The PDK used here is IHP SG13G2 with a modified .lib file: the timing, capacitance and power values were changed, while the .lef, .gds and wire RC files are unchanged. All results below are for the modified .lib, and differ from what the original PDK gives.

### src/rtl/serial_to_parallel_pkg.sv
// Shared types and defaults for the serial-to-parallel deserializer.
package sp_pkg;

  typedef enum logic {
    IDLE,
    SHIFT
  } sp_state_t;

  localparam int unsigned DEFAULT_DATA_W = 4;

endpackage

### src/rtl/serial_to_parallel_if.sv
// Serial input side plus the word-level valid/ready output of the deserializer.
interface serial_to_parallel_if
  import sp_pkg::*;
#(
  parameter int unsigned DATA_W = DEFAULT_DATA_W
);

  logic              serial_i;
  logic              valid_i;
  logic [DATA_W-1:0] parallel_o;
  logic              valid_o;
  logic              ready_i;
  logic              busy_o;
  logic              overrun_o;

  // Producer/consumer view (drives serial bits and ready).
  modport master (
    output serial_i,
    output valid_i,
    output ready_i,
    input  parallel_o,
    input  valid_o,
    input  busy_o,
    input  overrun_o
  );

  // Deserializer view.
  modport slave (
    input  serial_i,
    input  valid_i,
    input  ready_i,
    output parallel_o,
    output valid_o,
    output busy_o,
    output overrun_o
  );

endinterface

### src/rtl/serial_to_parallel_out_buf.sv
// One-entry valid/ready holding register; flags a sticky overrun when a
// completed word arrives while an unconsumed word is still held.
module sp_out_buf
  import sp_pkg::*;
#(
  parameter int unsigned DATA_W = DEFAULT_DATA_W
) (
  input  logic              clk,
  input  logic              reset,
  input  logic              load_i,
  input  logic [DATA_W-1:0] word_i,
  input  logic              ready_i,
  output logic [DATA_W-1:0] parallel_o,
  output logic              valid_o,
  output logic              overrun_o
);

  logic [DATA_W-1:0] data_q, data_d;
  logic              valid_q, valid_d;
  logic              overrun_q, overrun_d;

  // Next-state: load on free or draining slot, drop and flag otherwise.
  always_comb begin
    data_d    = data_q;
    valid_d   = valid_q;
    overrun_d = overrun_q;
    if (load_i) begin
      if (!valid_q || ready_i) begin
        data_d  = word_i;
        valid_d = 1'b1;
      end else begin
        overrun_d = 1'b1;
      end
    end else if (valid_q && ready_i) begin
      valid_d = 1'b0;
    end
  end

  // Holding register with synchronous reset.
  always_ff @(posedge clk) begin
    if (reset) begin
      data_q    <= '0;
      valid_q   <= 1'b0;
      overrun_q <= 1'b0;
    end else begin
      data_q    <= data_d;
      valid_q   <= valid_d;
      overrun_q <= overrun_d;
    end
  end

  assign parallel_o = data_q;
  assign valid_o    = valid_q;
  assign overrun_o  = overrun_q;

endmodule

### src/rtl/serial_to_parallel.sv
// Reassembles an LSB-first serial bit stream into DATA_W-bit words.
module serial_to_parallel
  import sp_pkg::*;
#(
  parameter int unsigned DATA_W = DEFAULT_DATA_W
) (
  input logic                 clk,
  input logic                 reset,
  serial_to_parallel_if.slave bus
);

  localparam int unsigned CntW = $clog2(DATA_W + 1);
  localparam logic [CntW-1:0] LastCnt = CntW'(DATA_W - 1);

  sp_state_t         state_q, state_d;
  logic [CntW-1:0]   cnt_q, cnt_d;
  // The oldest bit of a DATA_W-wide shifter would be shifted out unread, so
  // only the DATA_W-1 most recent bits are kept.
  logic [DATA_W-2:0] shift_q, shift_d;
  logic [DATA_W-1:0] word;
  logic              load;

  assign word = {bus.serial_i, shift_q};

  // Next-state: shift on each valid bit, complete on the DATA_W-th.
  always_comb begin
    state_d = state_q;
    cnt_d   = cnt_q;
    shift_d = shift_q;
    load    = 1'b0;
    unique case (state_q)
      IDLE: begin
        if (bus.valid_i) begin
          shift_d = word[DATA_W-1:1];
          cnt_d   = CntW'(1);
          state_d = SHIFT;
        end
      end
      SHIFT: begin
        if (bus.valid_i) begin
          shift_d = word[DATA_W-1:1];
          if (cnt_q == LastCnt) begin
            cnt_d   = '0;
            state_d = IDLE;
            load    = 1'b1;
          end else begin
            cnt_d = cnt_q + CntW'(1);
          end
        end
      end
      default: state_d = IDLE;
    endcase
  end

  // State, counter and shifter registers.
  always_ff @(posedge clk) begin
    if (reset) begin
      state_q <= IDLE;
      cnt_q   <= '0;
      shift_q <= '0;
    end else begin
      state_q <= state_d;
      cnt_q   <= cnt_d;
      shift_q <= shift_d;
    end
  end

  assign bus.busy_o = (cnt_q != '0);

  sp_out_buf #(
    .DATA_W (DATA_W)
  ) u_out_buf (
    .clk        (clk),
    .reset      (reset),
    .load_i     (load),
    .word_i     (word),
    .ready_i    (bus.ready_i),
    .parallel_o (bus.parallel_o),
    .valid_o    (bus.valid_o),
    .overrun_o  (bus.overrun_o)
  );

endmodule

### src/flat_wrapper.sv
// flat-port wrapper written by rule: the top's interface ports become plain ports
module serial_to_parallel_flat import sp_pkg::*;
#(
  parameter int unsigned DATA_W = DEFAULT_DATA_W
)
  (clk, reset, bus_serial_i, bus_valid_i, bus_ready_i, bus_parallel_o, bus_valid_o, bus_busy_o, bus_overrun_o);
  serial_to_parallel_if #(.DATA_W(DATA_W)) bus_i ();
  input logic clk;
  input logic reset;
  input wire logic [$bits(bus_i.serial_i)-1:0] bus_serial_i;
  input wire logic [$bits(bus_i.valid_i)-1:0] bus_valid_i;
  input wire logic [$bits(bus_i.ready_i)-1:0] bus_ready_i;
  output wire logic [$bits(bus_i.parallel_o)-1:0] bus_parallel_o;
  output wire logic [$bits(bus_i.valid_o)-1:0] bus_valid_o;
  output wire logic [$bits(bus_i.busy_o)-1:0] bus_busy_o;
  output wire logic [$bits(bus_i.overrun_o)-1:0] bus_overrun_o;
  assign bus_i.serial_i = bus_serial_i;
  assign bus_i.valid_i = bus_valid_i;
  assign bus_i.ready_i = bus_ready_i;
  assign bus_parallel_o = bus_i.parallel_o;
  assign bus_valid_o = bus_i.valid_o;
  assign bus_busy_o = bus_i.busy_o;
  assign bus_overrun_o = bus_i.overrun_o;
  serial_to_parallel #(.DATA_W(DATA_W)) u_core (.clk(clk), .reset(reset), .bus(bus_i));
endmodule
### config.mk
export PLATFORM = ihp-sg13g2
export DESIGN_NAME = serial_to_parallel_flat
export DESIGN_NICKNAME = d
export VERILOG_FILES = /design/src/rtl/serial_to_parallel_pkg.sv /design/src/rtl/serial_to_parallel_if.sv /design/src/rtl/serial_to_parallel_out_buf.sv /design/src/rtl/serial_to_parallel.sv /design/src/flat_wrapper.sv
export SDC_FILE = /design/constraint.sdc
export NUM_CORES = 1
export LEC_CHECK = 0
export BUFFER_PORTS_ARGS = -buffer_cell sg13g2_buf_1
export CAP_MARGIN = 20
export CORE_AREA = 20 20 83 86
export DETAILED_ROUTE_END_ITERATION = 12
export DIE_AREA = 0 0 103 106
export HOLD_SLACK_MARGIN = 0.12
export LIB_FILES = /design/modified/sg13g2_stdcell_typ_1p20V_25C.lib
export SYNTH_ARGS = -nofsm -noshare
export SYNTH_HDL_FRONTEND = slang
export SYNTH_HIERARCHICAL = 1
export SYNTH_SLANG_ARGS = --single-unit
### constraint.sdc
create_clock -name clk -period 2.15 [get_ports clk]
set_input_delay 0.3225 -clock clk [delete_from_list [all_inputs] [get_ports clk]]
set_output_delay 0.3225 -clock clk [all_outputs]
set_load 0.01 [all_outputs]
### ihp-sg13g2_excerpts/config.mk
# Excerpt of ihp-sg13g2/config.mk
# The design's config.mk overrides what is set with ?=.
export DONT_USE_CELLS += \
sg13g2_lgcp_1 \
sg13g2_sighold \
sg13g2_slgcp_1 \
sg13g2_dfrbp_2
export IO_PLACER_V ?= Metal2
export IO_PLACER_H ?= Metal3
export CORE_MARGIN ?= 17.5
export PLACE_DENSITY ?= 0.65
export MIN_ROUTING_LAYER    ?= Metal2
export MAX_ROUTING_LAYER    ?= Metal5
### ihp-sg13g2_excerpts/tech.lef
# Excerpt of ihp-sg13g2/lef/sg13g2_tech.lef
LAYER Metal1
  TYPE ROUTING ;
  DIRECTION HORIZONTAL ;
  PITCH 0.42 ;
  WIDTH 0.16 ;
END Metal1
LAYER Metal2
  TYPE ROUTING ;
  DIRECTION VERTICAL ;
  PITCH 0.48 ;
  WIDTH 0.20 ;
END Metal2
LAYER Metal3
  TYPE ROUTING ;
  DIRECTION HORIZONTAL ;
  PITCH 0.42 ;
  WIDTH 0.20 ;
END Metal3
LAYER Metal4
  TYPE ROUTING ;
  DIRECTION VERTICAL ;
  PITCH 0.48 ;
  WIDTH 0.20 ;
END Metal4
LAYER Metal5
  TYPE ROUTING ;
  DIRECTION HORIZONTAL ;
  PITCH 0.42 ;
  WIDTH 0.20 ;
END Metal5
# Excerpt of ihp-sg13g2/lef/sg13g2_stdcell.lef
SITE CoreSite
  CLASS CORE ;
  SIZE 0.48 BY 3.78 ;
END CoreSite
### ihp-sg13g2_excerpts/setRC.tcl
# Excerpt of ihp-sg13g2/setRC.tcl
# Resistance in kohm and capacitance in pF, per um of wire. Final timing uses extracted values instead.
set_layer_rc -layer Metal2 -resistance 2.53519E-03 -capacitance 1.69121E-04
set_layer_rc -layer Metal3 -resistance 1.54329E-03 -capacitance 1.82832E-04
set_layer_rc -layer Metal4 -resistance 6.31424E-04 -capacitance 1.66454E-04
set_layer_rc -layer Metal5 -resistance 6.84051E-04 -capacitance 8.57431E-05
set_wire_rc -signal -resistance 2.07259E-03 -capacitance 1.73072E-04
set_wire_rc -clock -resistance 2.48603E-03 -capacitance 1.44812E-04
### ihp-sg13g2_excerpts/modified/cells.lib
/* modified .lib (not the original values) */
/* An excerpt, not the whole library; the values are the modified ones that the flow read. It holds,
   for a selection of cell families, the type with the most total area after synthesis (run 1). Some
   cells of the worst setup path after synthesis (run 1) are included. Delay tables are given for
   some arcs of that path, cut to the rows and columns near its slews and loads. The other tables
   are samples, cut to their first index points. Other cells, attributes and tables are omitted. */
/* /design/modified/sg13g2_stdcell_typ_1p20V_25C.lib (modified) */
library (sg13g2_stdcell_typ_1p20V_25C) {
  delay_model : table_lookup;
  capacitive_load_unit (1,pf);
  leakage_power_unit : "1pW";
  time_unit : "1ns";
  voltage_unit : "1V";
  nom_voltage : 1.2;
  power_lut_template (POWER_7x7ds1) {
    variable_1 : input_transition_time;
    variable_2 : total_output_net_capacitance;
  }
  lu_table_template (TIMING_DELAY_7x7ds1) {
    variable_1 : input_net_transition;
    variable_2 : total_output_net_capacitance;
  }
  power_lut_template (passive_POWER_7x1ds1) {
    variable_1 : input_transition_time;
  }
  cell (sg13g2_a21oi_1) {
    area : 9.072;
    cell_leakage_power : 93.8711;
    pin (Y) {
      direction : "output";
      function : "!((A1*A2)+B1)";
      timing () {
        related_pin : "A2";
        timing_sense : negative_unate;
        timing_type : combinational;
        cell_fall (TIMING_DELAY_7x7ds1) {
          index_1 ("0.0186, 0.0966");
          index_2 ("0.001, 0.0234, 0.039");
          values ( \
            "0.0424146, 0.134096, 0.196185", \
            "0.0703494, 0.170316, 0.23292" \
          );
        }
      }
      internal_power () {
        related_pin : "B1";
        rise_power (POWER_7x7ds1) {
          index_1 ("0.0186, 0.0966");
          index_2 ("0.001, 0.0234");
          values ( \
            "0.00293236, 0.00351742", \
            "0.00285463, 0.00319201" \
          );
        }
      }
    }
    pin (A1) {
      direction : "input";
      capacitance : 0.00337559;
      rise_capacitance : 0.00334423;
      fall_capacitance : 0.00340695;
    }
    pin (A2) {
      direction : "input";
      capacitance : 0.00341543;
      rise_capacitance : 0.00346732;
      fall_capacitance : 0.00336354;
    }
    pin (B1) {
      direction : "input";
      capacitance : 0.00322368;
      rise_capacitance : 0.00330266;
      fall_capacitance : 0.00314472;
    }
  }
  cell (sg13g2_and2_1) {
    area : 9.072;
    cell_leakage_power : 137.61;
    pin (X) {
      direction : "output";
      function : "(A*B)";
      timing () {
        related_pin : "A";
        timing_sense : positive_unate;
        timing_type : combinational;
        cell_rise (TIMING_DELAY_7x7ds1) {
          index_1 ("0.0186, 0.0966");
          index_2 ("0.001, 0.0234, 0.039");
          values ( \
            "0.0543639, 0.110767, 0.146604", \
            "0.0807595, 0.137961, 0.173735" \
          );
        }
      }
    }
    pin (A) {
      direction : "input";
      capacitance : 0.00269511;
      rise_capacitance : 0.00269703;
      fall_capacitance : 0.00269318;
    }
    pin (B) {
      direction : "input";
      capacitance : 0.00268829;
      rise_capacitance : 0.00274487;
      fall_capacitance : 0.0026317;
    }
  }
  cell (sg13g2_buf_8) {
    area : 23.5872;
    cell_leakage_power : 401.76;
    pin (X) {
      direction : "output";
      function : "A";
      timing () {
        related_pin : "A";
        timing_sense : positive_unate;
        timing_type : combinational;
        cell_rise (TIMING_DELAY_7x7ds1) {
          index_1 ("0.0186, 0.0966, 0.174");
          index_2 ("0.001, 0.1872, 0.312");
          values ( \
            "0.06034, 0.139008, 0.186384", \
            "0.101173, 0.181111, 0.228326", \
            "0.127738, 0.209796, 0.25691" \
          );
        }
      }
    }
    pin (A) {
      direction : "input";
      capacitance : 0.0113068;
      rise_capacitance : 0.0114957;
      fall_capacitance : 0.011118;
    }
  }
  cell (sg13g2_dfrbpq_1) {
    area : 48.9888;
    cell_leakage_power : 280.784;
    pin (Q) {
      direction : "output";
      function : "IQ";
      timing () {
        related_pin : "CLK";
        timing_sense : non_unate;
        timing_type : rising_edge;
        cell_rise (TIMING_DELAY_7x7ds1) {
          index_1 ("0.0186, 0.0966");
          index_2 ("0.001, 0.0234");
          values ( \
            "0.153186, 0.217125", \
            "0.190005, 0.254508" \
          );
        }
      }
    }
    pin (CLK) {
      direction : "input";
      capacitance : 0.00310204;
      rise_capacitance : 0.00332567;
      fall_capacitance : 0.00284114;
      internal_power () {
        rise_power (passive_POWER_7x1ds1) {
          index_1 ("0.0186, 0.0966");
          values ( \
            "0.0104945, 0.0101275" \
          );
        }
      }
    }
    pin (D) {
      direction : "input";
      capacitance : 0.00158997;
      rise_capacitance : 0.00157867;
      fall_capacitance : 0.00160129;
    }
    pin (RESET_B) {
      direction : "input";
      capacitance : 0.00569706;
      rise_capacitance : 0.00570818;
      fall_capacitance : 0.00568779;
    }
    ff (IQ,IQN) {
      clear : "RESET_B'";
      clocked_on : "CLK";
      next_state : "D";
    }
  }
  cell (sg13g2_inv_1) {
    area : 5.4432;
    cell_leakage_power : 69.9336;
    pin (Y) {
      direction : "output";
      function : "!(A)";
      timing () {
        related_pin : "A";
        timing_sense : negative_unate;
        timing_type : combinational;
        cell_fall (TIMING_DELAY_7x7ds1) {
          index_1 ("0.174, 0.3294");
          index_2 ("0.001, 0.0234");
          values ( \
            "0.0388132, 0.116959", \
            "0.0492554, 0.156187" \
          );
        }
      }
    }
    pin (A) {
      direction : "input";
      capacitance : 0.00329757;
      rise_capacitance : 0.00335708;
      fall_capacitance : 0.00323807;
    }
  }
  cell (sg13g2_nand2b_1) {
    area : 9.072;
    cell_leakage_power : 138.907;
    pin (Y) {
      direction : "output";
      function : "!(!A_N*B)";
    }
    pin (A_N) {
      direction : "input";
      capacitance : 0.00293726;
      rise_capacitance : 0.00297645;
      fall_capacitance : 0.00289806;
    }
    pin (B) {
      direction : "input";
      capacitance : 0.00396323;
      rise_capacitance : 0.00411826;
      fall_capacitance : 0.00380822;
    }
  }
  cell (sg13g2_nand3_1) {
    area : 9.072;
    pin (Y) {
      direction : "output";
      function : "!(A*B*C)";
      timing () {
        related_pin : "A";
        timing_sense : negative_unate;
        timing_type : combinational;
        cell_fall (TIMING_DELAY_7x7ds1) {
          index_1 ("0.0186, 0.0966");
          index_2 ("0.001, 0.0234");
          values ( \
            "0.0281149, 0.115356", \
            "0.0444292, 0.138932" \
          );
        }
      }
    }
    pin (A) {
      direction : "input";
      capacitance : 0.0037725;
      rise_capacitance : 0.00381962;
      fall_capacitance : 0.00372538;
    }
    pin (B) {
      direction : "input";
      capacitance : 0.00394243;
      rise_capacitance : 0.00408053;
      fall_capacitance : 0.00380433;
    }
    pin (C) {
      direction : "input";
      capacitance : 0.00390271;
      rise_capacitance : 0.00406133;
      fall_capacitance : 0.0037441;
    }
  }
  cell (sg13g2_nor3_2) {
    area : 16.3296;
    cell_leakage_power : 204.281;
    pin (Y) {
      direction : "output";
      function : "!(A+B+C)";
      timing () {
        related_pin : "C";
        timing_sense : negative_unate;
        timing_type : combinational;
        cell_rise (TIMING_DELAY_7x7ds1) {
          index_1 ("0.0186, 0.0966, 0.174");
          index_2 ("0.001, 0.0468");
          values ( \
            "0.0462979, 0.253526", \
            "0.0695274, 0.282839", \
            "0.0837911, 0.313448" \
          );
        }
      }
    }
    pin (A) {
      direction : "input";
      capacitance : 0.00656605;
      rise_capacitance : 0.00649106;
      fall_capacitance : 0.00664104;
    }
    pin (B) {
      direction : "input";
      capacitance : 0.00655705;
      rise_capacitance : 0.00655517;
      fall_capacitance : 0.00655892;
    }
    pin (C) {
      direction : "input";
      capacitance : 0.00635191;
      rise_capacitance : 0.00654719;
      fall_capacitance : 0.00615662;
    }
  }
  cell (sg13g2_o21ai_1) {
    area : 9.072;
    cell_leakage_power : 107.644;
    pin (Y) {
      direction : "output";
      function : "!((A1+A2)*B1)";
      timing () {
        related_pin : "A1";
        timing_sense : negative_unate;
        timing_type : combinational;
        cell_rise (TIMING_DELAY_7x7ds1) {
          index_1 ("0.0186, 0.0966");
          index_2 ("0.001, 0.0234");
          values ( \
            "0.0427786, 0.143121", \
            "0.0610229, 0.16386" \
          );
        }
      }
      internal_power () {
        related_pin : "B1";
        rise_power (POWER_7x7ds1) {
          index_1 ("0.0186, 0.0966, 0.174");
          index_2 ("0.001, 0.0234, 0.039");
          values ( \
            "0.00207137, 0.00269951, 0.00269018", \
            "0.00188378, 0.00241082, 0.00245849", \
            "0.00206514, 0.0022339, 0.00240067" \
          );
        }
      }
    }
    pin (A1) {
      direction : "input";
      capacitance : 0.00343898;
      rise_capacitance : 0.00353346;
      fall_capacitance : 0.0033445;
    }
    pin (A2) {
      direction : "input";
      capacitance : 0.00340741;
      rise_capacitance : 0.00359809;
      fall_capacitance : 0.00321673;
    }
    pin (B1) {
      direction : "input";
      capacitance : 0.00327382;
      rise_capacitance : 0.00336561;
      fall_capacitance : 0.00318203;
    }
  }
  cell (sg13g2_or3_1) {
    area : 12.7008;
    cell_leakage_power : 106.073;
    pin (X) {
      direction : "output";
      function : "(A+B+C)";
      timing () {
        related_pin : "A";
        timing_sense : positive_unate;
        timing_type : combinational;
        cell_rise (TIMING_DELAY_7x7ds1) {
          index_1 ("0.0186, 0.0966");
          index_2 ("0.001, 0.0234");
          values ( \
            "0.0535818, 0.109724", \
            "0.0875169, 0.143986" \
          );
        }
      }
    }
    pin (A) {
      direction : "input";
      capacitance : 0.00370975;
      rise_capacitance : 0.00372488;
      fall_capacitance : 0.00369463;
    }
    pin (B) {
      direction : "input";
      capacitance : 0.00361451;
      rise_capacitance : 0.00366706;
      fall_capacitance : 0.00356196;
    }
    pin (C) {
      direction : "input";
      capacitance : 0.0034364;
      rise_capacitance : 0.00357413;
      fall_capacitance : 0.0032987;
    }
  }
  cell (sg13g2_tiehi) {
    area : 7.2576;
    cell_leakage_power : 66.1954;
    pin (L_HI) {
      direction : "output";
      function : "1";
    }
  }
}
(results with the modified .lib)
=== Word-level counts from Yosys, hierarchy flattened ===
Cells that the tools add are included.

* Register bits: 13
* Input port bits: 5
* Output and inout port bits: 7

* Add/sub/neg operators: 1
* Equality and inequality tests: 4
* Mux-type cells: 15
* Bitwise gates (word level): 2
* Reduce and logical (&&, ||, !) cells: 9

{| class="wikitable"
|+ Operators with widths
! cell !! count
|-
| 3-bit 2-to-1 mux || 4
|-
| 1-bit 2-to-1 mux || 9
|-
| 2-bit AND reduction || 4
|-
| 2-bit inequality test, second input constant || 3
|-
| 3-bit one-hot mux with 2 select lines || 1
|-
| 3-bit by 1-bit adder with 3-bit output, second input constant || 1
|-
| 3-bit by 2-bit equality test with 1-bit output, second input constant || 1
|-
| 3-bit nonzero test || 1
|-
| 1-bit inverter || 2
|-
| 1-bit one-hot mux with 2 select lines || 1
|-
| 2-bit nonzero test || 1
|-
| 1-bit logical AND || 1
|-
| 1-bit zero test || 1
|-
| 1-bit logical OR || 1
|}

=== Depth between registers and ports, before layout ===
Gate-level depths: netlist (run 1).

* Depth in word-level cells: 6
* Depth in mapped cells: 5
* Mapped depth without buffers: 5

=== By module ===
The synthesis (run 1) kept the hierarchy.

{| class="wikitable"
|+ By module, submodules not included
! module !! instances !! cells an instance !! area each (um^2) !! sequential area each (um^2)
|-
| serial_to_parallel || 1 || 33 || 589.7 || 342.9
|-
| sp_out_buf || 1 || 25 || 471.7 || 293.9
|}

=== Worst setup path before layout (run 1) ===
No wires, ideal clock.

* Path kind: input -> register
* From: input port bus_valid_i
* To: register u_core.u_out_buf.data_q[0] (netlist: u_core/u_out_buf/parallel_o[0])
* Arrival time: 0.813 ns
* Path slack: 1.217 ns
* Cell stages on the path: 5
* Buffers on the path: 0
* Cells stage by stage: nand3_1 nor3_2 inv_1 o21ai_1 a21oi_1

* Word-level cells in the longest chain between the ends: 3

{| class="wikitable"
|+ Ends and longest elaborated chain
! what !! RTL line !! text
|-
| start, declared || flat_wrapper.sv:11 || <nowiki>input wire logic [$bits(bus_i.valid_i)-1:0] bus_valid_i;</nowiki>
|-
| 1-bit 2-to-1 mux || serial_to_parallel.sv:40 || <nowiki>if (bus.valid_i) begin</nowiki>
|-
| 1-bit 2-to-1 mux || serial_to_parallel.sv:31 || <nowiki>unique case (state_q)</nowiki>
|-
| net u_core.load || serial_to_parallel.sv:21 || <nowiki>logic load;</nowiki>
|-
| 2-bit AND reduction (no line) || - ||
|-
| end signal, assigned || serial_to_parallel_out_buf.sv:46 || <nowiki>data_q <= data_d;</nowiki>
|-
| end, declared || serial_to_parallel_out_buf.sv:18 || <nowiki>logic [DATA_W-1:0] data_q, data_d;</nowiki>
|}

The timed path passes the listed nets, and every way through them passes these cells.
A chain may end at the register's enable or synchronous reset.

=== Worst setup path in the final report (run 1) ===
* From: input port bus_valid_i
* To: register u_core.u_out_buf.data_q[2] (netlist: u_core/u_out_buf/parallel_o[2])

Same word-level chain as after synthesis.

=== Use of the excerpt's cells after synthesis (run 1) ===
{| class="wikitable"
|+ Cells by type
! cell type !! count !! total area (um^2)
|-
| dfrbpq_1 || 13 || 636.9
|-
| a21oi_1 || 9 || 81.6
|-
| o21ai_1 || 6 || 54.4
|-
| nand2b_1 || 5 || 45.4
|-
| nand3_1 || 5 || 45.4
|-
| buf_8 || 1 || 23.6
|-
| inv_1 || 3 || 16.3
|-
| nor3_2 || 1 || 16.3
|-
| tiehi || 2 || 14.5
|-
| or3_1 || 1 || 12.7
|-
| and2_1 || 1 || 9.1
|-
| types not in the excerpt (7) || 11 || 105.2
|-
| total || 58 || 1061.4
|}

=== Worst setup path after synthesis (run 1), arc by arc ===
No wires, ideal clock.

* Path kind: input -> register
* Arrival at the input port: 0.3225 ns

{| class="wikitable"
|+ Arcs
! cell type !! timing arc !! edges !! slew at the input (ns) !! load (pF) !! arc delay (ns) !! arrival at the output (ns)
|-
| nand3_1 || A -> Y || rise -> fall || 0.0000 || 0.0126 || 0.0687 || 0.3912
|-
| nor3_2 || C -> Y || fall -> rise || 0.0827 || 0.0293 || 0.1966 || 0.5877
|-
| inv_1 || A -> Y || rise -> fall || 0.2196 || 0.0168 || 0.1029 || 0.6906
|-
| o21ai_1 || A1 -> Y || fall -> rise || 0.0741 || 0.0035 || 0.0670 || 0.7576
|-
| a21oi_1 || A2 -> Y || rise -> fall || 0.0480 || 0.0016 || 0.0555 || 0.8132
|}

* Arrival time: 0.8132 ns
* Required time: 2.0301 ns
* Path slack: 1.2170 ns

(results with the modified .lib)
==> results of run 1 <==
[synth_stat cells (all sizes together)]
master,count
and2,1
tiehi,2
o21ai,6
nor2,3
a221oi,1
buf,1
inv,3
a21oi,10
nand2,4
nand2b,5
nand3,5
nor3,2
or3,1
nor2b,1
dfrbpq,13
[state kept, by name, summed over array words and instances, names as in the netlist]
| signal | cells |
|---|---|
| u_core/cnt_q | 3 |
| u_core/u_out_buf/overrun_o | 1 |
| u_core/u_out_buf/valid_o | 1 |
| u_core/shift_q | 3 |
| u_core/u_out_buf/parallel_o | 4 |
| u_core/state_q | 1 |
[report_power, final]
part | total, mW | switching [mW] | internal [mW]
clock network | 0.0761 | 0.0505 | 0.0254
registers | 0.315 | 0.00330 | 0.312
logic | 0.0182 | 0.0122 | 0.00600
[critical path: cells and delay by family]
kind	cells	cell delay (ps)
compound gates	2	150
simple gates	2	340
buf+inv	2	250
[stage by stage]
stage,cells,cell area (µm²)
3_5_place_dp,81,1210
5_1_grt,85,1240
4_1_cts,85,1240
3_3_place_gp,81,1210
6_report,85,1240
2_1_floorplan,69,1140
[final timing paths]
check                          from                              to  cells past startpoint
hold reg to reg   u_core/shift_q[0]  u_core/u_out_buf/parallel_o[0]                      2
setup / recovery        bus_valid_i  u_core/u_out_buf/parallel_o[2]                      6
hold / removal    u_core/shift_q[0]  u_core/u_out_buf/parallel_o[0]                      2
setup reg to reg    u_core/cnt_q[0]  u_core/u_out_buf/parallel_o[2]                      5
[metal layers]
layer	track usage	vias to the layer above	part of all wire
Metal2	0.0699	190	0.56
Metal1	-	250	-
Metal4	0	0	0.016
Metal5	0	-	0
Metal3	0.0326	6	0.42
[cell families after synthesis]
family          after synthesis
compound gates               17
buf+inv                       4
flops                        13
other cells                   2
simple gates                 22
[layout make-up]
class / instances / area share
tie cells: 13 / 0.0758
multi-input cells: 39 / 0.297
clock inverters: 1 / 0.00437
clock buffers: 3 / 0.0219
flip-flops and latches: 13 / 0.512
repair buffers: 13 / 0.0758
inverters: 3 / 0.0131
==> run summary, run 1 <==
number of global-route vias before repair - 455
CTS tree - done
initial antenna violation count - 0
gpl congestion - 0.470
H-tree Lvls - 1
Inserted Diodes - 0
post-CTS setup buffers - 0
crit path time final - 981 ps
Critical Path Start Type - input pin
port bufs - 11
period utilisation layout - 0.456
Cell Chain, Critical Path - buf_1, nand3_1, nor3_2, inv_1, o21ai_1, a21oi_1
flop2flop setup slack - 1170 ps
average wire per standard cell - 20.3 µm
Clk Latency, worst-skew pair - 190 ps
Max Slew Vio Count - 0
worst stage delay on the critical path - 230 ps
fmax - 1020 MHz
post-synthesis cell type count - 18
Hold WC Path Type - reg -> reg
WHS - 299 ps
Setup Skew - 3.44 ps
Reg clk slew, reported paths - 80 ps
max-fanout violation count - 0
register area share after synthesis - 0.600
largest area contributor in the netlist - dfrbpq_1
VDD IR max - 0.985 mV
initial core utilization - 0.281
Layout Nets - 91
DRT Wirelength - 1.72 mm
hold-fix buffers at CTS - 0
Die W - 103 µm
GRT Resource Usage Total - 0.0242
DRT iter0 DRCs - 56
Final Hold Vio Count - 0
tap cells - 0
Pleak - 177 nW
Cell Pwr Density - 329 mW/mm²
DR vias - 446
DP Worst Slack - 968 ps
worst path required time - 2230 ps
CP Capture Type - flop
outcome - completed
number of synthesized register bits - 13
fraction of synthesized area in multiplexers - 0
core area - 0.00377 mm²
Max-Cap Viols - 0
final setup fails - 0
dpl hpwl - 1.40 mm
largest net degree at the start of global routing - 9
GRT Residual Overflow - 0
slew margin rel. - 0.899
first-pass GRT wire length - 2.73 mm
Power, Total - 0.410 mW
setup TNS - 0 ps
drt first pass iters - 4
commonest non-fill, non-tap cells in the layout - 13 x buf_1, 13 x dfrbpq_1, 13 x tiehi
worst-path maximum fanout - 7
Multi-input gate area - 370 µm²
Compound-Gate Fraction of Synth Area - 0.156
CTS Sinks - 13
simple-gate share of the synthesized area - 0.193
Avg Synthesized Cell Area - 18.3 µm²
main combinational cell family by area after synthesis - simple AND/OR/NAND/NOR gates
Arr. time, crit path - 1060 ps
CTS root buf - buf_2
vias per std cell - 5.25
die area - 0.0109 mm²
Slew @ Worst Pin - 254 ps
# fillers - 256
cells after synthesis - 58
xor and xnor fraction of the mapped netlist area - 0
Routed Antenna Nets - 0
top post-synthesis cells by area - dfrbpq_1 60%, a21oi_1 7.7%, o21ai_1 5.1%, nand2b_1 4.3%, nand3_1 4.3%
share of cells above drive strength 1 - 0.0824
Metal4 Wirelength - 28 µm
CTS max path bufs - 2
Metal3 WL - 729 µm
DRC Markers - 0
Reg area - 637 µm²
area grow syn2layout - 17.3%
row count - 16
number of CTS-inserted buffers - 3
Slowest-stage cell, CP - nor3_2
post-CTS sizing - 0
Post-Syn Area - 0.00106 mm²
RSZ-0062 raised after global routing - false
Worst Slack Setup Final - 1170 ps
DRT Metal2 WL - 966 µm
post-layout util - 0.330
Yosys top cell area share - 0.600
Yosys warnings - 5
number of I/O pins - 12
Crit Path Category - in -> reg
die height - 106 µm
Note: power is estimated with default switching activity, not from simulation.
==> run 2, diff against run 1 <==
--- a/config.mk
+++ b/config.mk
@@ -5,6 +5,7 @@
 export SDC_FILE = /design/constraint.sdc
 export NUM_CORES = 1
 export LEC_CHECK = 0
+export ABC_AREA = 1
 export BUFFER_PORTS_ARGS = -buffer_cell sg13g2_buf_1
 export CAP_MARGIN = 20
 export CORE_AREA = 20 20 83 86
==> constraint.sdc (replaced) <==
create_clock -name clk -period 0.8 [get_ports clk]
set_input_delay 0.12 -clock clk [delete_from_list [all_inputs] [get_ports clk]]
set_output_delay 0.12 -clock clk [all_outputs]
set_load 0.01 [all_outputs]
(results with the modified .lib)
==> run summary, run 2 <==
CTS tree - done (unchanged)
number of synthesized register bits - 13 (unchanged)
GR peak layer - Metal2 (unchanged)
top post-synthesis cells by area - dfrbpq_1 52%, inv_1 12%, nand2_1 8.3%, o21ai_1 7.4%, nand3_1 6.6% (was dfrbpq_1 60%, a21oi_1 7.7%, o21ai_1 5.1%, nand2b_1 4.3%, nand3_1 4.3%)
Arr. time, crit path - 900 ps (was 1060 ps)
setup TNS - -13.2 ps (was 0 ps)
tap cells - 0 (unchanged)
outcome - finished with violations (was completed)
worst path required time - 890 ps (was 2230 ps)
count leader, synth - inv_1 (was dfrbpq_1)
CP Capture Type - flop (unchanged)
Hold WC Path Type - in -> reg (was reg -> reg)
Top delay family on crit path - simple AND/OR/NAND/NOR gates (unchanged)
number of CTS-inserted buffers - 3 (unchanged)
Sw Share - 0.179 (was 0.161)
DP Worst Slack - 32.7 ps (was 968 ps)
Area after DPL - 0.00143 mm² (was 0.00121 mm²)
DRT Wirelength - 1.99 mm (was 1.72 mm)
Clk Latency, worst-skew pair - 200 ps (was 190 ps)
Slew @ Worst Pin - 189 ps (was 254 ps)
die area - 0.0109 mm² (unchanged)
cells after synthesis - 91 (was 58)
Worst Slack Setup Final - -8.99 ps (was 1170 ps)
commonest non-fill, non-tap cell in the layout - inv_1
area grow syn2layout - 24.3% (was 17.3%)
drt first pass iters - 4 (unchanged)
# fillers - 263 (was 256)
worst-path maximum fanout - 7 (unchanged)
CTS max path bufs - 2 (unchanged)
GR Util Metal3 - 0.0431 (was 0.0326)
final setup fails - 3 (was 0)
Cell Pwr Density - 749 mW/mm² (was 329 mW/mm²)
Crit Path Category - reg -> reg (was in -> reg)
die height - 106 µm (unchanged)
core area - 0.00377 mm² (unchanged)
Crit path depth - 7 (was 6)
Post-Syn Area - 0.00123 mm² (was 0.00106 mm²)
vias per std cell - 4.65 (was 5.25)
VDD IR max - 4.86 mV (was 0.985 mV)
Cell Chain, Critical Path - buf_2, nand2_2, nor2_2, nand2_2, nand2_1, nand3_1, inv_1 (was buf_1, nand3_1, nor3_2, inv_1, o21ai_1, a21oi_1)
top cells by count, synth - 26 x inv_1, 14 x nand2_1, 13 x dfrbpq_1 (was 13 x dfrbpq_1, 9 x a21oi_1, 6 x o21ai_1)
logic gate share of total power - 0.074 (was 0.044)
clock power share - 0.184 (was 0.186)
Max Slew Vio Count - 0 (unchanged)
DRC Markers - 0 (unchanged)
Setup Skew - 7.37 ps (was 3.44 ps)
GRT Metal2 Usage - 0.0759 (was 0.0699)
RSZ-0062 raised after global routing - true (was false)
row count - 16 (unchanged)
share of cells above drive strength 1 - 0.190 (was 0.0824)
Seq pwr share - 0.742 (was 0.770)
GRT Residual Overflow - 0 (unchanged)
DRT iter0 DRCs - 20 (was 56)
CP Buf/Inv Count - 2 (unchanged)
largest net degree at the start of global routing - 8 (was 9)
Slowest-stage cell, CP - dfrbpq_2 (was nor3_2)
CTS root buf - buf_2 (unchanged)
slew margin rel. - 0.925 (was 0.899)
largest area contributor in the netlist - dfrbpq_1 (unchanged)
Avg Synthesized Cell Area - 13.5 µm² (was 18.3 µm²)
worst r2r path cells - 7 (was 5)
period utilisation layout - 1.01
worst stage delay on the critical path - 220 ps (was 230 ps)
Yosys warnings - 5 (unchanged)
Max-Cap Viols - 0 (unchanged)
Die W - 103 µm (unchanged)
H-tree Lvls - 1 (unchanged)
Pleak - 154 nW (was 177 nW)
initial antenna violation count - 0 (unchanged)
max-fanout violation count - 0 (unchanged)
failing checks - negative setup slack
DR vias - 586 (was 446)
Yosys top cell area share - 0.518 (was 0.600)
average wire per standard cell - 15.8 µm (was 20.3 µm)
switching power - 0.205 mW (was 0.0660 mW)
post-synthesis cell type count - 13 (was 18)
top_reg_cell synth - dfrbpq_1 (unchanged)
WHS - 142 ps (was 299 ps)
crit path time final - 809 ps
Inserted Diodes - 0 (unchanged)
dpl hpwl - 1.55 mm (was 1.40 mm)
register area share after synthesis - 0.518 (was 0.600)
Layout Nets - 132 (was 91)
gpl congestion - 0.479 (was 0.470)
first-pass GRT wire length - 3.39 mm (was 2.73 mm)
Worst Hold Depth - 4 (was 2)
CTS Sinks - 13 (unchanged)
Largest register FFs - 4 (unchanged)
number of global-route vias before repair - 575 (was 455)
GRT Resource Usage Total - 0.0285 (was 0.0242)
initial core utilization - 0.326 (was 0.281)
crit-path most repeated cell - nand2_2
Final Hold Vio Count - 0 (unchanged)
cell area after layout - 0.00153 mm² (was 0.00124 mm²)
commonest non-fill, non-tap cells in the layout - 26 x inv_1, 16 x buf_1, 14 x nand2_1 (was 13 x buf_1, 13 x dfrbpq_1, 13 x tiehi)
Routed Antenna Nets - 0 (unchanged)
Metal4 Usage GRT - 0 (unchanged)
fmax - 1240 MHz
internal power - 0.940 mW (was 0.343 mW)
Critical Path Start Type - flop (was input pin)
port bufs - 11 (unchanged)
number of I/O pins - 12 (unchanged)
Reg clk slew, reported paths - 90 ps (was 80 ps)
## run 2: worst paths after layout
kind                                        from  slack (ps)                              to
setup / recovery                 u_core/cnt_q[0]          -9  u_core/u_out_buf/parallel_o[1]
hold / removal                             reset         140      u_core/u_out_buf/overrun_o
setup reg to reg                 u_core/cnt_q[0]          -9  u_core/u_out_buf/parallel_o[1]
hold reg to reg   u_core/u_out_buf/parallel_o[0]         320  u_core/u_out_buf/parallel_o[0]
## run 2: logic make-up after synthesis
group                  Yosys count  share of synthesized area
other                            2                     0.0118
AND/OR/NAND/NOR                 33                      0.233
flip-flops                      13                      0.518
buffers and inverters           32                      0.156
AO/OA/AOI/OAI                   11                     0.0811
## run 2: routing by layer
metal | up-vias | routed length, µm | part of all wire
Metal5 | - | 0 | 0
Metal4 | 0 | 71 | 0.036
Metal3 | 13 | 849 | 0.43
Metal2 | 241 | 1070 | 0.54
Metal1 | 332 | - | -
## run 2: power by group through the flow
stage               Combinational [mW]  Sequential, mW  Clock, mW
CTS                             0.0829           0.848      0.224
floorplan                       0.0417           0.869          0
finish                          0.0845           0.850      0.211
global route                    0.0968           0.848      0.251
global placement                0.0686           0.868          0
detailed placement              0.0700           0.868          0
## run 2: per-stage QoR
step / total power, mW / util / std cells
finish: 1.15 / 0.405 / 126
global route: 1.20 / 0.405 / 126
detailed placement: 0.938 / 0.379 / 118
global placement: 0.937 / 0.379 / 118
CTS: 1.16 / 0.407 / 127
floorplan: 0.911 / - / 102
## run 2: final cells by class
cell class | count | area, µm² | share of cell area
clock inverters | 1 | 5.44 | 0.00356
inverters | 32 | 194 | 0.127
clock buffers | 3 | 27.2 | 0.0178
multi-input cells | 44 | 394 | 0.257
tie cells | 13 | 94.3 | 0.0617
flip-flops and latches | 13 | 640 | 0.419
repair buffers | 20 | 174 | 0.114
## run 2: what timing repair did
action	in CTS	in global routing
gates resized for setup	7	1
setup buffers	4	0
pin swaps	3	3
hold buffers	1	0
endpoints found under the setup margin	5	8
hold endpoints to repair	1	0
## run 2: worst reg2reg max path, stage delays in order, from the launching register on
cell and delay [ps]:
dfrbpq_2 220, buf_2 90, nand2_2 40, nor2_2 170, nand2_2 80, nand2_1 30, nand3_1 40, inv_1 30
==> run 3, diff against run 2 <==
--- a/config.mk
+++ b/config.mk
@@ -13,6 +13,7 @@
 export DIE_AREA = 0 0 103 106
 export HOLD_SLACK_MARGIN = 0.12
 export LIB_FILES = /design/modified/sg13g2_stdcell_typ_1p20V_25C.lib
+export PLACE_DENSITY_LB_ADDON = 0.2
 export SYNTH_ARGS = -nofsm -noshare
 export SYNTH_HDL_FRONTEND = slang
 export SYNTH_HIERARCHICAL = 1
(results with the modified .lib)
==> run summary, run 3 (same netlist as run 2, synthesis figures left out) <==
DR vias - 556 (was 586)
number of I/O pins - 12 (unchanged)
gpl congestion - 0.470 (was 0.479)
Sw Share - 0.187 (was 0.179)
Worst Slack Setup Final - -10.3 ps (was -8.99 ps)
max-fanout violation count - 0 (unchanged)
worst path required time - 900 ps (was 890 ps)
CP Buf/Inv Count - 2 (unchanged)
GRT Residual Overflow - 0 (unchanged)
tap cells - 0 (unchanged)
Setup Skew - 9.26 ps (was 7.37 ps)
number of global-route vias before repair - 554 (was 575)
number of CTS-inserted buffers - 3 (unchanged)
CTS max path bufs - 2 (unchanged)
# fillers - 257 (was 263)
final setup fails - 5 (was 3)
Clk Latency, worst-skew pair - 210 ps (was 200 ps)
Pleak - 154 nW (about the same)
crit-path most repeated cell - nand2_2 (unchanged)
DRC Markers - 0 (unchanged)
Slew @ Worst Pin - 187 ps (was 189 ps)
DRT Metal2 WL - 1.17 mm (was 1.07 mm)
CTS root buf - buf_2 (unchanged)
CTS Sinks - 13 (unchanged)
Largest register FFs - 4 (unchanged)
initial core utilization - 0.326 (unchanged)
RSZ-0062 raised after global routing - true (unchanged)
outcome - finished with violations (unchanged)
drt first pass iters - 3 (was 4)
clock power share - 0.192 (was 0.184)
Cell Chain, Critical Path - buf_2, nand2_2, nor2_2, nand2_2, nand2_1, nand3_1, inv_1 (unchanged)
row count - 16 (unchanged)
CTS tree - done (unchanged)
die area - 0.0109 mm² (unchanged)
port bufs - 11 (unchanged)
slew margin rel. - 0.926 (was 0.925)
crit path time final - 810 ps (was 809 ps)
fmax - 1230 MHz (was 1240 MHz)
worst-path maximum fanout - 7 (unchanged)
Max Slew Vio Count - 0 (unchanged)
average wire per standard cell - 15.4 µm (was 15.8 µm)
Layout Nets - 132 (unchanged)
vias per std cell - 4.41 (was 4.65)
Cell Pwr Density - 749 mW/mm² (about the same)
Reg clk slew, reported paths - 100 ps (was 90 ps)
period utilisation layout - 1.01 (about the same)
dpl hpwl - 1.50 mm (was 1.55 mm)
commonest non-fill, non-tap cell in the layout - inv_1 (unchanged)
worst stage delay on the critical path - 220 ps (about the same)
initial antenna violation count - 0 (unchanged)
post-layout util - 0.411 (was 0.405)
Inserted Diodes - 0 (unchanged)
internal power - 0.945 mW (was 0.940 mW)
dpl cells - 118 (unchanged)
Final Hold Vio Count - 0 (unchanged)
area grow syn2layout - 26.1% (was 24.3%)
Crit Path Category - reg -> reg (unchanged)
Die W - 103 µm (unchanged)
CP Capture Type - flop (unchanged)
DRT iter0 DRCs - 27 (was 20)
die height - 106 µm (unchanged)
largest net degree at the start of global routing - 9 (was 8)
first-pass GRT wire length - 3.11 mm (was 3.39 mm)
Power, Total - 1.16 mW (was 1.15 mW)
DRT Wirelength - 1.94 mm (was 1.99 mm)
logic gate share of total power - 0.079 (was 0.074)
Non-Filler Instances - 126 (unchanged)
Critical Path Start Type - flop (unchanged)
Metal3 WL - 763 µm (was 849 µm)
Metal4 Wirelength - 6 µm (was 71 µm)
core area - 0.00377 mm² (unchanged)
switching power - 0.218 mW (was 0.205 mW)
VDD IR max - 6.21 mV (was 4.86 mV)
Top delay family on crit path - simple AND/OR/NAND/NOR gates (unchanged)
Max-Cap Viols - 0 (unchanged)
H-tree Lvls - 1 (unchanged)
failing checks - negative setup slack (unchanged)
Slowest-stage cell, CP - dfrbpq_2 (unchanged)
commonest non-fill, non-tap cells in the layout - 27 x inv_1, 14 x buf_1, 14 x nand2_1 (was 26 x inv_1, 16 x buf_1, 14 x nand2_1)
DP Worst Slack - 60.9 ps (was 32.7 ps)
Hold WC Path Type - in -> reg (unchanged)
share of cells above drive strength 1 - 0.183 (was 0.190)
GRT Resource Usage Total - 0.0267 (was 0.0285)
Arr. time, crit path - 910 ps (was 900 ps)
Routed Antenna Nets - 0 (unchanged)
Seq pwr share - 0.729 (was 0.742)
run 3: metal layers:
| layer | share of wire | vias up | GRT usage |
|---|---|---|---|
| Metal4 | 0.0031 | 0 | 0 |
| Metal2 | 0.60 | 219 | 0.0694 |
| Metal1 | - | 335 | - |
| Metal3 | 0.39 | 2 | 0.0415 |
| Metal5 | 0 | - | 0 |
run 3: stage by stage:
| step | setup TNS, ps | area [µm²] | hold slack, ps |
|---|---|---|---|
| finish | -33.8 | 1550 | 135 |
| global route | -264 | 1550 | 141 |
| CTS | -18.2 | 1550 | 125 |
| detailed placement | 0 | 1450 | 281 |
| global placement | 0 | 1450 | 276 |
| floorplan | 0 | 1310 | 207 |
run 3: final cells by class:
| cell class | count | area, µm² | share of cell area |
|---|---|---|---|
| Clock buffer | 3 | 27.2 | 0.0175 |
| Clock inverter | 1 | 5.44 | 0.00351 |
| Inverter | 32 | 192 | 0.124 |
| Multi-Input combinational cell | 44 | 394 | 0.254 |
| Sequential cell | 13 | 639 | 0.412 |
| Tie cell | 13 | 94.3 | 0.0608 |
| Timing Repair Buffer | 20 | 200 | 0.129 |
run 3: repair_timing:
item | 4_1_cts | 5_1_grt
endpoints found under the hold margin | 2 | 0
hold buffers | 2 | 0
pin swaps | 3 | 3
resized for setup | 5 | 1
endpoints found under the setup margin | 1 | 5
setup buffers | 2 | 0
run 3: power groups by stage:
stage	combinational (mW)	sequential [mW]	clock, mW
final	0.0917	0.848	0.223
after global routing	0.102	0.847	0.255
after CTS	0.0900	0.847	0.235
after detailed placement	0.0748	0.868	0
after global placement	0.0736	0.868	0
after floorplan	0.0417	0.869	0
run 3: worst reg2reg max path: cells and delay by family (launching register included):
| family | cells | stage delay (ps) |
|---|---|---|
| buffers and inverters | 2 | 110 |
| DFF | 1 | 220 |
| and+or+nand+nor | 5 | 360 |
run 3: final timing paths:
check / start / to / slack (ps) / cells past startpoint
min reg2reg: u_core/cnt_q[2] / u_core/cnt_q[2] / 310 / 3
max reg2reg: u_core/cnt_q[0] / u_core/u_out_buf/parallel_o[2] / -10 / 7
max: u_core/cnt_q[0] / u_core/u_out_buf/parallel_o[2] / -10 / 7
min: bus_valid_i / u_core/state_q / 130 / 4
